### src/rtl/c7bifu_fetch_ctl_if.sv
// BIU read-port and fetch-queue signals of the IFU fetch controller.
// master = fetch controller, slave = BIU/decode side.
interface c7bifu_fetch_ctl_if #(
    parameter int FQ_CW = 3
);
    logic             ifu_biu_rd_req;
    logic [31:0]      ifu_biu_rd_addr;
    logic             ifu_biu_cancel;
    logic             biu_ifu_rd_ack;
    logic             biu_ifu_data_valid;
    logic [31:0]      biu_ifu_data;
    logic             fq_vld;
    logic [31:0]      fq_pc;
    logic [31:0]      fq_inst;
    logic             fq_rdy;
    logic [FQ_CW-1:0] fq_count;

    modport master (
        output ifu_biu_rd_req, ifu_biu_rd_addr, ifu_biu_cancel,
        input  biu_ifu_rd_ack, biu_ifu_data_valid, biu_ifu_data,
        output fq_vld, fq_pc, fq_inst, fq_count,
        input  fq_rdy
    );

    modport slave (
        input  ifu_biu_rd_req, ifu_biu_rd_addr, ifu_biu_cancel,
        output biu_ifu_rd_ack, biu_ifu_data_valid, biu_ifu_data,
        input  fq_vld, fq_pc, fq_inst, fq_count,
        output fq_rdy
    );
endinterface

### src/rtl/c7bifu_fetch_ctl.sv
// IFU fetch controller: sequential word fetch, BIU handshake,
// PC/instruction fetch queue and redirect flush/cancel.
module c7bifu_fetch_ctl #(
    parameter logic [31:0] RESET_PC = 32'h1c000000,
    parameter int          FQ_DEPTH = 4,
    parameter int          FQ_CW    = $clog2(FQ_DEPTH) + 1
) (
    input  logic              clk,
    input  logic              reset,
    input  logic              fetch_en,
    input  logic              redirect_vld,
    input  logic [31:0]       redirect_pc,
    c7bifu_fetch_ctl_if.master bus
);
    localparam int AW = $clog2(FQ_DEPTH);

    typedef enum logic [1:0] {IDLE, REQ, WAIT, DROP} state_t;

    state_t           state;
    logic [31:0]      fetch_pc;
    logic [31:0]      req_pc;
    logic             req;
    logic             cancel;
    logic [31:0]      pc_mem   [FQ_DEPTH];
    logic [31:0]      inst_mem [FQ_DEPTH];
    logic [AW-1:0]    wptr;
    logic [AW-1:0]    rptr;
    logic [FQ_CW-1:0] count;

    logic             dv;
    logic             push;
    logic             pop;
    logic [FQ_CW-1:0] cnt_nxt;
    logic             credit;
    logic [31:0]      redir_al;

    // Queue movement this cycle and the resulting fetch credit.
    always_comb begin
        dv       = bus.biu_ifu_data_valid;
        push     = (state == WAIT) & dv & ~redirect_vld;
        pop      = (count != '0) & bus.fq_rdy;
        cnt_nxt  = count + FQ_CW'(push) - FQ_CW'(pop);
        credit   = cnt_nxt < FQ_CW'(FQ_DEPTH);
        redir_al = redirect_pc & ~32'h3;
    end

    // Fetch FSM; redirect overrides every state.
    always_ff @(posedge clk or posedge reset) begin
        if (reset) begin
            state    <= IDLE;
            fetch_pc <= RESET_PC;
            req_pc   <= RESET_PC;
            req      <= 1'b0;
            cancel   <= 1'b0;
        end else begin
            cancel <= 1'b0;
            if (redirect_vld) begin
                fetch_pc <= redir_al;
                req      <= 1'b0;
                unique case (state)
                    REQ: begin
                        if (bus.biu_ifu_rd_ack) begin
                            cancel <= 1'b1;
                            state  <= DROP;
                        end else begin
                            state <= IDLE;
                        end
                    end
                    WAIT: begin
                        if (dv) begin
                            state <= IDLE;
                        end else begin
                            cancel <= 1'b1;
                            state  <= DROP;
                        end
                    end
                    DROP: begin
                        if (dv) state <= IDLE;
                    end
                    default: state <= IDLE;
                endcase
            end else begin
                unique case (state)
                    IDLE: begin
                        if (fetch_en && credit) begin
                            state <= REQ;
                            req   <= 1'b1;
                        end
                    end
                    REQ: begin
                        if (bus.biu_ifu_rd_ack) begin
                            req_pc   <= fetch_pc;
                            fetch_pc <= fetch_pc + 32'd4;
                            req      <= 1'b0;
                            state    <= WAIT;
                        end
                    end
                    WAIT: begin
                        if (dv) begin
                            if (fetch_en && credit) begin
                                state <= REQ;
                                req   <= 1'b1;
                            end else begin
                                state <= IDLE;
                            end
                        end
                    end
                    DROP: begin
                        if (dv) state <= IDLE;
                    end
                    default: state <= IDLE;
                endcase
            end
        end
    end

    // Fetch queue: circular buffer, flushed by redirect.
    always_ff @(posedge clk or posedge reset) begin
        if (reset) begin
            wptr  <= '0;
            rptr  <= '0;
            count <= '0;
            for (int i = 0; i < FQ_DEPTH; i++) begin
                pc_mem[i]   <= '0;
                inst_mem[i] <= '0;
            end
        end else if (redirect_vld) begin
            wptr  <= '0;
            rptr  <= '0;
            count <= '0;
        end else begin
            if (push) begin
                pc_mem[wptr]   <= req_pc;
                inst_mem[wptr] <= bus.biu_ifu_data;
                wptr           <= wptr + AW'(1);
            end
            if (pop) rptr <= rptr + AW'(1);
            count <= cnt_nxt;
        end
    end

    assign bus.ifu_biu_rd_req  = req;
    assign bus.ifu_biu_rd_addr = fetch_pc;
    assign bus.ifu_biu_cancel  = cancel;
    assign bus.fq_vld          = count != '0;
    assign bus.fq_pc           = pc_mem[rptr];
    assign bus.fq_inst         = inst_mem[rptr];
    assign bus.fq_count        = count;
endmodule

### src/flat_wrapper.sv
// flat-port wrapper written by rule: the top's interface ports become plain ports
module c7bifu_fetch_ctl_flat 
#(
    parameter logic [31:0] RESET_PC = 32'h1c000000,
    parameter int          FQ_DEPTH = 4,
    parameter int          FQ_CW    = $clog2(FQ_DEPTH) + 1
)
  (clk, reset, fetch_en, redirect_vld, redirect_pc, bus_ifu_biu_rd_req, bus_ifu_biu_rd_addr, bus_ifu_biu_cancel, bus_biu_ifu_rd_ack, bus_biu_ifu_data_valid, bus_biu_ifu_data, bus_fq_vld, bus_fq_pc, bus_fq_inst, bus_fq_count, bus_fq_rdy);
  c7bifu_fetch_ctl_if #(.FQ_CW(FQ_CW)) bus_i ();
  input  logic clk;
  input  logic reset;
  input  logic fetch_en;
  input  logic redirect_vld;
  input  logic [31:0] redirect_pc;
  output wire logic [$bits(bus_i.ifu_biu_rd_req)-1:0] bus_ifu_biu_rd_req;
  output wire logic [$bits(bus_i.ifu_biu_rd_addr)-1:0] bus_ifu_biu_rd_addr;
  output wire logic [$bits(bus_i.ifu_biu_cancel)-1:0] bus_ifu_biu_cancel;
  input wire logic [$bits(bus_i.biu_ifu_rd_ack)-1:0] bus_biu_ifu_rd_ack;
  input wire logic [$bits(bus_i.biu_ifu_data_valid)-1:0] bus_biu_ifu_data_valid;
  input wire logic [$bits(bus_i.biu_ifu_data)-1:0] bus_biu_ifu_data;
  output wire logic [$bits(bus_i.fq_vld)-1:0] bus_fq_vld;
  output wire logic [$bits(bus_i.fq_pc)-1:0] bus_fq_pc;
  output wire logic [$bits(bus_i.fq_inst)-1:0] bus_fq_inst;
  output wire logic [$bits(bus_i.fq_count)-1:0] bus_fq_count;
  input wire logic [$bits(bus_i.fq_rdy)-1:0] bus_fq_rdy;
  assign bus_ifu_biu_rd_req = bus_i.ifu_biu_rd_req;
  assign bus_ifu_biu_rd_addr = bus_i.ifu_biu_rd_addr;
  assign bus_ifu_biu_cancel = bus_i.ifu_biu_cancel;
  assign bus_i.biu_ifu_rd_ack = bus_biu_ifu_rd_ack;
  assign bus_i.biu_ifu_data_valid = bus_biu_ifu_data_valid;
  assign bus_i.biu_ifu_data = bus_biu_ifu_data;
  assign bus_fq_vld = bus_i.fq_vld;
  assign bus_fq_pc = bus_i.fq_pc;
  assign bus_fq_inst = bus_i.fq_inst;
  assign bus_fq_count = bus_i.fq_count;
  assign bus_i.fq_rdy = bus_fq_rdy;
  c7bifu_fetch_ctl #(.RESET_PC(RESET_PC), .FQ_DEPTH(FQ_DEPTH), .FQ_CW(FQ_CW)) u_core (.clk(clk), .reset(reset), .fetch_en(fetch_en), .redirect_vld(redirect_vld), .redirect_pc(redirect_pc), .bus(bus_i));
endmodule
### config.mk
export PLATFORM = asap7
export DESIGN_NAME = c7bifu_fetch_ctl_flat
export DESIGN_NICKNAME = d
export VERILOG_FILES = /design/src/rtl/c7bifu_fetch_ctl_if.sv /design/src/rtl/c7bifu_fetch_ctl.sv /design/src/flat_wrapper.sv
export SDC_FILE = /design/constraint.sdc
export NUM_CORES = 1
export LEC_CHECK = 0
export BUFFER_PORTS_ARGS = -buffer_cell BUFx4_ASAP7_75t_R
export CORE_MARGIN = 1
export CORE_UTILIZATION = 48
export CORNER = BC
export DETAILED_ROUTE_END_ITERATION = 6
export GPL_ROUTABILITY_DRIVEN = 1
export PLACE_DENSITY = 0.65
export SKIP_LAST_GASP = 1
export SYNTH_ARGS = -nofsm -noshare
export SYNTH_HDL_FRONTEND = slang
export SYNTH_SLANG_ARGS = --single-unit
### constraint.sdc
# times in ps, capacitances in fF
create_clock -name clk -period 3110 [get_ports clk]
set_input_delay 622 -clock clk [delete_from_list [all_inputs] [get_ports clk]]
set_output_delay 622 -clock clk [all_outputs]
set_load 5 [all_outputs]
==> results of run 1 <==
through the flow:
stage / cell area [µm²] / hold slack [ps] / instances / power, µW
after floorplan: 254.8 / 38.37 / 2003 / 350.2
after global placement: 268.6 / 39.30 / 2220 / 395.4
after detailed placement: 268.6 / 39.84 / 2220 / 396.6
after CTS: 276.2 / 39.98 / 2252 / 516.3
after global routing: 276.2 / 40.67 / 2252 / 529.5
final: 276.2 / 39.63 / 2252 / 514.0
final timing paths:
check	slack, ps	endpoint	start
setup reg to reg	2641	u_core.pc_mem[8]	u_core.state[0]
setup / recovery	2104	u_core.pc_mem[8]	redirect_vld
hold / removal	40	u_core.pc_mem[91]	u_core.pc_mem[91]
min in group asynchronous	579	u_core.pc_mem[122]	reset
max in group asynchronous	2267	u_core.wptr[0]	reset
hold reg to reg	40	u_core.pc_mem[91]	u_core.pc_mem[91]
report_power, final:
group / leakage [µW] / switching [µW] / internal (µW)
Clock: 0.00738 / 54.8 / 65.8
Sequential: 0.0382 / 26.4 / 178
Combinational: 0.108 / 92.3 / 96.7
Total: 0.153 / 174 / 340
state kept, by name (all words and copies together) (netlist names):
signal and cells:
u_core.bus.fq_count 3, u_core.bus.ifu_biu_cancel 1, u_core.bus.ifu_biu_rd_addr 30, u_core.bus.ifu_biu_rd_req 1, u_core.inst_mem 128, u_core.pc_mem 120
u_core.req_pc 30, u_core.rptr 2, u_core.state 2, u_core.wptr 2
final cells by class:
class | instances | area, µm²
clock inverter | 4 | 0.3353
fill | 2693 | 218.8
multi-input combinational | 1060 | 102.8
sequential | 319 | 120.9
inverter | 175 | 7.684
tap | 164 | 4.782
clock buffer | 28 | 7.261
timing repair buffer | 179 | 18.25
tie | 323 | 14.13
worst reg2reg max path, stage by stage (launching register included):
cell and delay (ps):
DFFASRHQNx1_ASAP7_75t_R 64, NAND2x1_ASAP7_75t_R 28, OR3x1_ASAP7_75t_R 107, NOR2x2_ASAP7_75t_R 117, BUFx3_ASAP7_75t_R 78, NAND2x1_ASAP7_75t_R 40, OA21x2_ASAP7_75t_R 19
per-layer routing:
layer / track usage / wire, µm
M5: 0.01906 / 140
M3: 0.2168 / 2550
M2: 0.2488 / 1934
M6: 0 / 0
M4: 0.02128 / 469
M7: 0 / 0
placed cells by master, fill, tap and decap left out, drive strengths merged, types with 49 or more instances in the layout:
cell type  count
AND2          88
AO21         158
AOI21         60
BUF          207
DFFASRHQN    319
INV          179
NAND2        219
NOR2          76
OA21         223
OA211         66
OR3           49
TIEHI        319
cell families after synthesis:
group                     share of synthesized area
and+or+nand+nor                              0.1909
buffers and inverters                       0.07062
DFF                                          0.5024
AOI/OAI and AO/OA                            0.2208
other                                     0.0003634
xor gates and xnor gates                    0.01490
==> summary by stage, run 1 <==
STA
The total of endpoints with negative setup slack in the final report is 0. The maximum frequency from static timing analysis is 993.8 MHz. The worst path in the final design needs a cycle of 1006 ps, including I/O delays and setup. Adding up every negative setup slack in the final design gives 0 ps. The worst slew slack as a fraction of its limit is -0.1807. The final clock period utilization by the worst path is 0.3235. The final count of pins violating max slew came to 85. Setup slack on the critical path of the routed design comes to 2104 ps.

Setup repair after global routing left no endpoint under its margin. The worst-margin pin slew is 377.8 ps. The clock skew after layout is 5.889 ps. The final count of hold timing violations is 0.

Setup path
For the worst flop-to-flop path, the logic depth is 6. For the worst setup path, the data required time is 3159 ps. The type of element launching the critical path is a primary input. The worst setup path is of the in -> reg kind.

The signal on the critical path passes through BUFx4, OR2x2, OR3x1, NOR2x2, BUFx3, NAND2x1, OA21x2. The gate family responsible for the most delay along the worst path is simple AND/OR/NAND/NOR gates. The count of cell instances traversed by the critical path is 7.

The maximum fanout encountered on the critical timing path is 50. The largest stage delay on the critical path is 113 ps. The count of buffering cells on the critical path with inverters included is 2. STA classifies the critical path endpoint as a flip-flop. The slowest stage of the critical path belongs to the cell NOR2x2_ASAP7_75t_R. The critical path data arrival time is 1055 ps.

Yosys
The top flip-flop cell by instance count after synthesis is DFFASRHQNx1_ASAP7_75t_R. The sequential-to-total area share from yosys stat is 0.5024. For this run, the number of Yosys warnings is 1. The post-synthesis cell area is 240.7 µm². The commonest cells after synthesis are 319 x DFFASRHQNx1_ASAP7_75t_R, 223 x OA21x2_ASAP7_75t_R, 219 x NAND2x1_ASAP7_75t_R. The number of synthesized register bits is 319.

Of all cell types, the one taking the most synthesized area is DFFASRHQNx1_ASAP7_75t_R. The synthesized netlist contains 30 unique library cells. After technology mapping, the gate count stands at 1682.

In the post-synthesis netlist, the biggest area contributors are DFFASRHQNx1_ASAP7_75t_R 50%, OA21x2_ASAP7_75t_R 9.5%, NAND2x1_ASAP7_75t_R 8.0%, AO21x1_ASAP7_75t_R 5.7%, BUFx2_ASAP7_75t_R 3.6%. The area share of the largest cell type after synthesis is 0.5024. The proportion of synthesized flip-flops having asynchronous set or reset is 1.000. The average cell area after synthesis is 0.1431 µm². The most common cell in the synthesized netlist is DFFASRHQNx1_ASAP7_75t_R.

Die
The core footprint is 495.0 µm². The die is 24.39 µm wide. The initial standard-cell utilization of the core is 0.4863. Row generation in the floorplan step produced 82 rows. The floorplan step defined a die boundary enclosing 595.1 µm².

The overall die height is 24.39 µm. The I/O pin count is 173.

Cells and area
The number of antenna diodes in the final layout is 0. In the final layout, the share of cells above drive strength 1 is 0.3127. From synthesis to final layout, the design area changed by 14.73%. Measured on the finished design, the core utilization comes to 0.5580. The net count of the finished layout is 2147.

CTS
The register clock-pin slew on the reported worst setup and hold paths is 15 ps. The number of levels in the clock H-tree is 1. After clock tree synthesis, the repair step resized 0 gates. The quantity of hold-fixing buffers added after cts is 0. Clock tree synthesis found a total of 319 sinks. Clock tree synthesis inserted a total of 18 buffers.

The TritonCTS clock tree is done. Post-CTS timing repair inserted 0 buffers for setup. No sink is reached through more buffers than the 3 on the longest clock path. For the worst-skew pair, the clock arrives at the later sink with an insertion delay of 67 ps.

The root buffer cell is BUFx8_ASAP7_75t_R.

Routing
The first detailed-routing pass took 4 iterations. In the routed design, unresolved DRC markers number 0. The average detailed-routed wire length per instance is 2.262 µm. The final route contains 16402 vias.

The antenna violation net count after detailed routing is 0. The final routed wirelength across all metal layers is 5.095 mm. The first routing iteration left 455 violations.

In the routed layout, each cell is associated on average with a via count of 7.283.

Placement
OpenSTA, run right after detailed placement, puts the worst setup slack at 2049 ps. The final estimated routing congestion in global placement is 0.5428. The half-perimeter wire length after detailed placement is 3.131 mm. The count of buffers added on input and output ports is 166.

Power
The power density over cell area is 1861 nW/µm². Across the VDD grid, the largest voltage drop is 0.0006490 V. The leakage component of the power is 0.1532 µW.

Outcome
The final reports fail on max-slew violations. The flow ran to the end, but the final reports show violations.

Global routing
The number of global-route vias before repair is 14934. The total track usage is 0.1035. Entering global routing, the biggest net connects 139 pins. The total global routing overflow is 0. The wire length of the first global-routing pass is 7.983 mm.

Min path
Counting instances, the worst hold path has a depth of 1. The min-delay analysis places its worst path in the category reg -> reg.

Run
Max-cap violations in this run came to 0.
Note: power is estimated with default switching activity, not from simulation.
==> run 2: changes to the inputs <==
==> constraint.sdc (replaced) <==
# times in ps, capacitances in fF
create_clock -name clk -period 960 [get_ports clk]
set_input_delay 192 -clock clk [delete_from_list [all_inputs] [get_ports clk]]
set_output_delay 192 -clock clk [all_outputs]
set_load 5 [all_outputs]
==> run 2 against run 1 <==
Against the previous run: the run still ends with max-slew violations unresolved; critical path depth shrank 1; critical path type is now reg -> out; largest power group unchanged; combinational power grew to 3.2 times the previous value; global-route usage shrank 0.10 points; clock skew shrank 0.12 ps.
==> summary by stage, run 2 (synthesis results as in run 1) <==
Outcome
The flow ran to the end, but the final reports show violations. The final reports fail on max-slew violations.

Die
The die area is 595.1 µm² (unchanged). The initial standard-cell utilization of the core is 0.4863 (unchanged). The number of rows in the core area is 82 (unchanged). The overall die height is 24.39 µm (unchanged). The die extent in x is 24.39 µm (unchanged). The core footprint is 495.0 µm² (unchanged). The I/O pin count is 173 (unchanged).

CTS
The maximum buffer depth of the clock tree is 3 (unchanged). The number of levels in the clock H-tree is 1 (unchanged). The register clock-pin slew on the reported worst setup and hold paths is 15 ps (about the same). The number of sinks on the clock net came to 319 (unchanged).

The buffer count from post-CTS setup fixing came to 0 (unchanged). The clock network latency to the later pin of the worst-skew pair came to 67 ps (about the same). The root buffer cell chosen for the clock tree is BUFx8_ASAP7_75t_R. The quantity of hold-fixing buffers added after cts is 0 (unchanged). The TritonCTS clock tree is done. The post-cts repair resize count came to 0 (unchanged).

The number of buffers inserted during clock tree synthesis came to 18 (unchanged).

Routing
The average detailed-routed wire length per instance is 2.257 µm (-0.23%). The final routed wirelength across all metal layers came to 5.079 mm (-0.31%). The routed wire length on M3 is 2.496 mm (-2.1%). The number of detailed-route iterations in the first pass came to 3 (-1). The detail-routed via count per cell is 7.267 (-0.22%). The M4 layer wire length in the routed design was 465 µm (-0.85%).

The antenna violation net count after detailed routing is 0 (unchanged). The DRC violation count after routing is 0 (unchanged). The detailed-route via count was 16351 (-0.31%). The wire length on M2 came to 1.965 mm (+1.6%). The number of DRC markers after the initial detailed-route iteration was 299 (-34%).

Setup path
STA classifies the critical path startpoint as a flip-flop. The largest stage delay on the critical path is 55 ps (-58 ps). The count of buffering cells on the critical path with inverters included is 3 (+1). The maximum fanout encountered on the critical timing path is 104 (+110%). The worst setup path is captured at an output pin. The library cell contributing the largest single delay on the critical path is BUFx3_ASAP7_75t_R.

The startpoint-to-endpoint class of the critical path is reg -> out. The critical path data arrival time came to 470 ps (-585 ps). The worst path required time came to 768 ps (-2391 ps). The critical path goes through BUFx3, BUFx6f, NAND2x1, OA211x2, AO21x1, BUFx4. In this design, the largest share of critical-path delay is due to buffers and inverters.

STA
The final count of hold timing violations is 0 (unchanged). The clock period minus worst slack is 661.9 ps. Timing would allow up to 1511 MHz. The worst slew slack as a fraction of its limit is -0.1827 (-0.001976). Setup repair after global routing left no endpoint under its margin. The worst-margin pin slew is 378.5 ps (+0.6320 ps). The total negative setup slack was 0 ps (unchanged).

The clock skew after layout came to 5.770 ps (-0.1194 ps). The final-layout worst hold slack came to 39.43 ps (-0.2042 ps). The final count of pins violating max slew is 107 (+26%).

The final clock period utilization by the worst path is 0.6895. The total of endpoints with negative setup slack in the final report came to 0 (unchanged). The setup slack after layout is 298.1 ps (-1806 ps).

Cells and area
The storage element area is 120.9 µm² (unchanged). The flip-flop count of the largest register after layout is 128 (unchanged). The area growth from synthesis to layout is 14.73% (unchanged).

The area of the multi-input gates is 102.8 µm² (unchanged). The proportion of layout cells with a drive suffix above 1 is 0.3121 (-0.0006589). The most flop-heavy register is u_core.inst_mem. The count of nets after finishing is 2146 (-0.047%).

In the layout the commonest cells are 319 x DFFASRHQNx1_ASAP7_75t_R, 319 x TIEHIx1_ASAP7_75t_R, 223 x OA21x2_ASAP7_75t_R, 219 x NAND2x1_ASAP7_75t_R, 174 x INVx1_ASAP7_75t_R. The largest registers in the layout are u_core.inst_mem (128), u_core.pc_mem (120). The number of antenna cells inserted is 0 (unchanged). The filler cell count in the final layout is 2713 (+0.74%).

Run
The number of maximum-capacitance violations came to 0 (unchanged).

Power
The internal power contribution came to 1103 µW (+220%). The sequential fraction of design power is 0.398 (about the same). The maximum ir drop on the vdd rail came to 0.002287 V (+250%). The clock network fraction of design power is 0.234 (about the same). The fraction of power spent switching nets is 0.3370 (-0.0005490). The leakage component of the power was 0.1533 µW (about the same). The power density over cell area is 6027 nW/µm² (+220%).

The switching power of the nets is 561.0 µW (+220%). The fraction of power consumed by combinational cells is 0.368 (about the same). The final total power is 1664 µW (+220%).

Global routing
The total track usage is 0.1025 (-0.001015). The number of global-route vias before repair was 14766 (-1.1%). The wire length of the first global-routing pass came to 7.907 mm (-0.95%). The total global routing overflow is 0 (unchanged).

The pin count of the biggest net entering global routing is 115 (-17%).

Placement
The final estimated routing congestion in global placement came to 0.5448 (+0.37%). The worst setup slack before clock tree synthesis is 341.3 ps (-1708 ps). The number of buffers inserted by port buffering is 166 (unchanged).

The half-perimeter wire length after detailed placement is 3.123 mm (-0.25%).

Min path
The type of the tightest min-delay check is reg -> reg.
[run 2: cell types whose count changed in the layout (fill, tap and decap cells not counted)]
cell and change:
BUFx6f_ASAP7_75t_R +1, BUFx3_ASAP7_75t_R -2, INVx3_ASAP7_75t_R -1, BUFx12_ASAP7_75t_R -2, BUFx8_ASAP7_75t_R +4, INVx6_ASAP7_75t_R +1, BUFx2_ASAP7_75t_R -2, INVx5_ASAP7_75t_R -1
[run 2: worst paths after layout]
| kind | cells past startpoint | slack [ps] | endpoint | from |
|---|---|---|---|---|
| max in group asynchronous | 3 | 622 | u_core.bus.ifu_biu_rd_addr[26] | reset |
| min in group asynchronous | 2 | 135 | u_core.pc_mem[24] | reset |
| hold / removal | 1 | 39 | u_core.pc_mem[89] | u_core.pc_mem[89] |
| setup reg to reg | 5 | 510 | u_core.inst_mem[80] | u_core.state[0] |
| setup / recovery | 6 | 298 | bus_fq_pc[8] | u_core.rptr[0] |
| hold reg to reg | 1 | 39 | u_core.pc_mem[89] | u_core.pc_mem[89] |
[run 2: cell type report]
type                    count  share of cell area
clock buffers              28             0.02661
flip-flops and latches    319              0.4379
tie cells                 323             0.05116
well taps                 164             0.01732
multi-input cells        1060              0.3722
clock inverters             3           0.0008447
inverters                 175             0.02798
repair buffers            178             0.06599
[run 2: layer usage]
metal  GRT usage  part of all wire  up-vias
M7             0                 0        -
M4       0.02068             0.092      121
M5       0.02029             0.030        0
M1             -                 -     5945
M3        0.2094              0.49      855
M6             0                 0        0
M2        0.2523              0.39     9430
[run 2: through the flow]
stage          area [µm²]  cells    util
2_1_floorplan       254.8   2003       -
3_3_place_gp        268.6   2219  0.5427
3_5_place_dp        268.6   2219  0.5427
4_1_cts             276.2   2250  0.5580
5_1_grt             276.2   2250  0.5580
6_report            276.2   2250  0.5580
[run 2: power by group through the flow]
stage | sequential [µW] | clock, µW | combinational [µW]
after detailed placement | 673 | 0 | 611
after global placement | 673 | 0 | 608
after CTS | 663 | 395 | 613
after floorplan | 666 | 0 | 460
after global routing | 669 | 408 | 636
final | 662 | 390 | 612
==> run 3: changes to the inputs <==
--- a/config.mk
+++ b/config.mk
@@ -11,7 +11,7 @@
 export CORNER = BC
 export DETAILED_ROUTE_END_ITERATION = 6
 export GPL_ROUTABILITY_DRIVEN = 1
-export PLACE_DENSITY = 0.65
+export PLACE_DENSITY = 0.68
 export SKIP_LAST_GASP = 1
 export SYNTH_ARGS = -nofsm -noshare
 export SYNTH_HDL_FRONTEND = slang
==> constraint.sdc (replaced) <==
# times in ps, capacitances in fF
create_clock -name clk -period 580 [get_ports clk]
set_input_delay 116 -clock clk [delete_from_list [all_inputs] [get_ports clk]]
set_output_delay 116 -clock clk [all_outputs]
set_load 5 [all_outputs]
==> run 3 against run 2 <==
Against the previous run: the flow now finishes without violations; critical path depth is 1 lower; worst hold slack better by 0.14 ps; register-to-register slack worse by 250 ps; sequential share of layout area is 0.12 points lower; via count is 0.24% higher; utilization is 0.16 points higher; combinational power is 65% higher; largest power group unchanged.
==> summary by stage, run 3 (synthesis results as in run 1) <==
Global routing
The total global routing overflow came to 0 (unchanged). The total track usage is 0.1023 (-0.0001586). The number of global-route vias before repair is 14974 (+1.4%).

The pin count of the biggest net entering global routing is 125 (+8.7%). The wire length of the first global-routing pass was 7.903 mm (about the same).

STA
Setup repair after global routing left no endpoint under its margin. The final count of hold timing violations is 0 (unchanged). The worst-margin pin slew came to 306.0 ps (-72.41 ps).

The final count of pins violating max slew is 0 (-100%). Based on the critical path, the design can be clocked at up to 2180 MHz. Of the available clock period, the critical path in the final layout requires 0.7910. The total of endpoints with negative setup slack in the final report came to 0 (unchanged). The worst slew slack as a fraction of its limit is 0.04361 (+0.2263).

Counting I/O delays and the setup requirement, the final critical path takes 458.8 ps. The clock skew after layout is 6.608 ps (+0.8387 ps). The final-layout worst hold slack came to 39.57 ps (+0.1391 ps). The total negative setup slack is 0 ps (unchanged).

Placement
The half-perimeter wire length after detailed placement was 3.176 mm (+1.7%). The number of buffers inserted by port buffering came to 166 (unchanged). The placed instance area is 269.6 µm² (+0.36%). The cell count after placement is 2228 (+0.41%). The final estimated routing congestion in global placement is 0.5553 (+1.9%).

CTS
The post-cts repair resize count came to 0 (unchanged). The maximum buffer depth of the clock tree was 3 (unchanged). The number of sinks on the clock net is 319 (unchanged). The buffer count from post-CTS setup fixing is 0 (unchanged). The TritonCTS clock tree is done. The number of levels in the clock H-tree is 1 (unchanged).

The register clock-pin slew on the reported worst setup and hold paths is 14 ps (about the same). The cell sitting at the root of the clock tree is a BUFx8_ASAP7_75t_R. The number of buffers inserted during clock tree synthesis came to 18 (unchanged).

The quantity of hold-fixing buffers added after cts is 0 (unchanged). The clock network latency to the later pin of the worst-skew pair came to 68 ps (about the same).

Die
The overall die height is 24.39 µm (unchanged). The initial standard-cell utilization of the core is 0.4863 (unchanged). The I/O pin count is 173 (unchanged). The die extent in x was 24.39 µm (unchanged). The number of rows in the core area came to 82 (unchanged). The die area was 595.1 µm² (unchanged). The core footprint came to 495.0 µm² (unchanged).

Power
The fraction of power consumed by combinational cells came to 0.369 (about the same). The internal power contribution is 1807 µW (+64%). The switching power of the nets is 933.6 µW (+66%). The clock network fraction of design power is 0.231 (-0.003). The sequential fraction of design power is 0.400 (+0.002). The power density over cell area is 9895 nW/µm² (+64%). The leakage component of the power is 0.1545 µW (+0.81%). The maximum ir drop on the vdd rail is 0.003823 V (+67%). The final total power is 2740 µW (+65%). The fraction of power spent switching nets came to 0.3407 (+0.003636).

Setup path
The kind of end point of the critical path is an output pin. The worst setup path is launched from a flip-flop. The length in cells of the worst reg-to-reg path is 6 (+1). The startpoint-to-endpoint class of the critical path is reg -> out. The maximum fanout encountered on the critical timing path was 82 (-21%). The worst path required time is 464 ps (-304 ps). The critical path data arrival time is 343 ps (-127 ps).

Cells and area
The area of all placed cells without fillers is 276.9 µm² (+0.28%). The top cell types in the final layout, fill and taps aside, are 319 x DFFASRHQNx1_ASAP7_75t_R, 319 x TIEHIx1_ASAP7_75t_R, 223 x OA21x2_ASAP7_75t_R, 219 x NAND2x1_ASAP7_75t_R, 174 x INVx1_ASAP7_75t_R. The proportion of layout cells with a drive suffix above 1 was 0.3154 (+0.003282). The most flop-heavy register is u_core.inst_mem. The number of antenna cells inserted is 0 (unchanged).

In the final layout, the registers with the most flip-flops are u_core.inst_mem (128), u_core.pc_mem (120). Compared with the post-synthesis result, the final layout area differs by 15.05%. The non-filler instance count after layout is 2260 (+0.44%). The filler cell count in the final layout is 2646 (-2.5%). The flip-flop count of the largest register after layout is 128 (unchanged). The count of nets after finishing is 2155 (+0.42%).

Routing
The number of detailed-route iterations in the first pass is 4 (+1). The detailed-route via count was 16390 (+0.24%). The detail-routed via count per cell is 7.252 (-0.21%). The average detailed-routed wire length per instance is 2.242 µm (-0.70%). The final routed wirelength across all metal layers was 5.066 mm (-0.26%).

The antenna violation net count after detailed routing is 0 (unchanged). The number of DRC markers after the initial detailed-route iteration came to 539 (+80%). The DRC violation count after routing is 0 (unchanged).

Outcome
The flow ran to the end, and the final reports show no timing, DRC or antenna violations.

Min path
The type of the tightest min-delay check is reg -> reg. The hold-critical path depth is 1 (unchanged).

Run
The number of maximum-capacitance violations is 0 (unchanged).
## run 3: changes by cell type in the layout (fill, tap and decap cells not counted)
cell | before | now
INVx4_ASAP7_75t_R | 1 | 2
BUFx3_ASAP7_75t_R | 8 | 14
BUFx8_ASAP7_75t_R | 10 | 7
BUFx6f_ASAP7_75t_R | 4 | 7
BUFx2_ASAP7_75t_R | 0 | 2
INVx5_ASAP7_75t_R | 0 | 1
## run 3: per-layer routing
layer | GRT usage | wire length, µm | part of all wire
M2 | 0.2460 | 1880 | 0.37
M3 | 0.2129 | 2519 | 0.50
M4 | 0.02272 | 525 | 0.10
M5 | 0.01899 | 140 | 0.028
M6 | 0 | 0 | 0
M7 | 0 | 0 | 0
## run 3: final cells by class
| class | instances | area [µm²] | share of cell area |
|---|---|---|---|
| Timing Repair Buffer | 187 | 19.19 | 0.06928 |
| Inverter | 175 | 7.727 | 0.02790 |
| Tie cell | 323 | 14.13 | 0.05101 |
| Clock inverter | 5 | 0.4228 | 0.001527 |
| Clock buffer | 27 | 6.969 | 0.02516 |
| Multi-Input combinational cell | 1060 | 102.8 | 0.3712 |
| Tap cell | 164 | 4.782 | 0.01727 |
| Sequential cell | 319 | 120.9 | 0.4366 |
## run 3: critical path, cell delays in order (launching register included)
cell and delay (ps):
DFFASRHQNx1_ASAP7_75t_R 51, BUFx6f_ASAP7_75t_R 25, NAND2x1_ASAP7_75t_R 43, OA211x2_ASAP7_75t_R 26, AO21x1_ASAP7_75t_R 13, BUFx4_ASAP7_75t_R 22
## run 3: worst paths after layout
check                                    end  slack, ps               from
hold / removal             u_core.pc_mem[50]         40  u_core.pc_mem[50]
max in group asynchronous  u_core.pc_mem[74]        374              reset
setup reg to reg           u_core.pc_mem[70]        261    u_core.state[0]
setup / recovery               bus_fq_pc[15]        121     u_core.rptr[0]
min in group asynchronous  u_core.pc_mem[24]         77              reset
hold reg to reg            u_core.pc_mem[50]         40  u_core.pc_mem[50]
## run 3: through the flow
step                      utilization  setup slack [ps]
after global routing           0.5595             118.1
after global placement         0.5446             171.7
final                          0.5595             121.2
after CTS                      0.5595             151.3
after floorplan                     -             45.09
after detailed placement       0.5446             170.4
## run 3: power groups by stage
stage,registers (µW),clock network (µW),logic [µW]
CTS,1100,639,1020
detailed placement,1110,0,1010
finish,1100,632,1010
global route,1110,661,1060
floorplan,1100,0,761
global placement,1110,0,1010
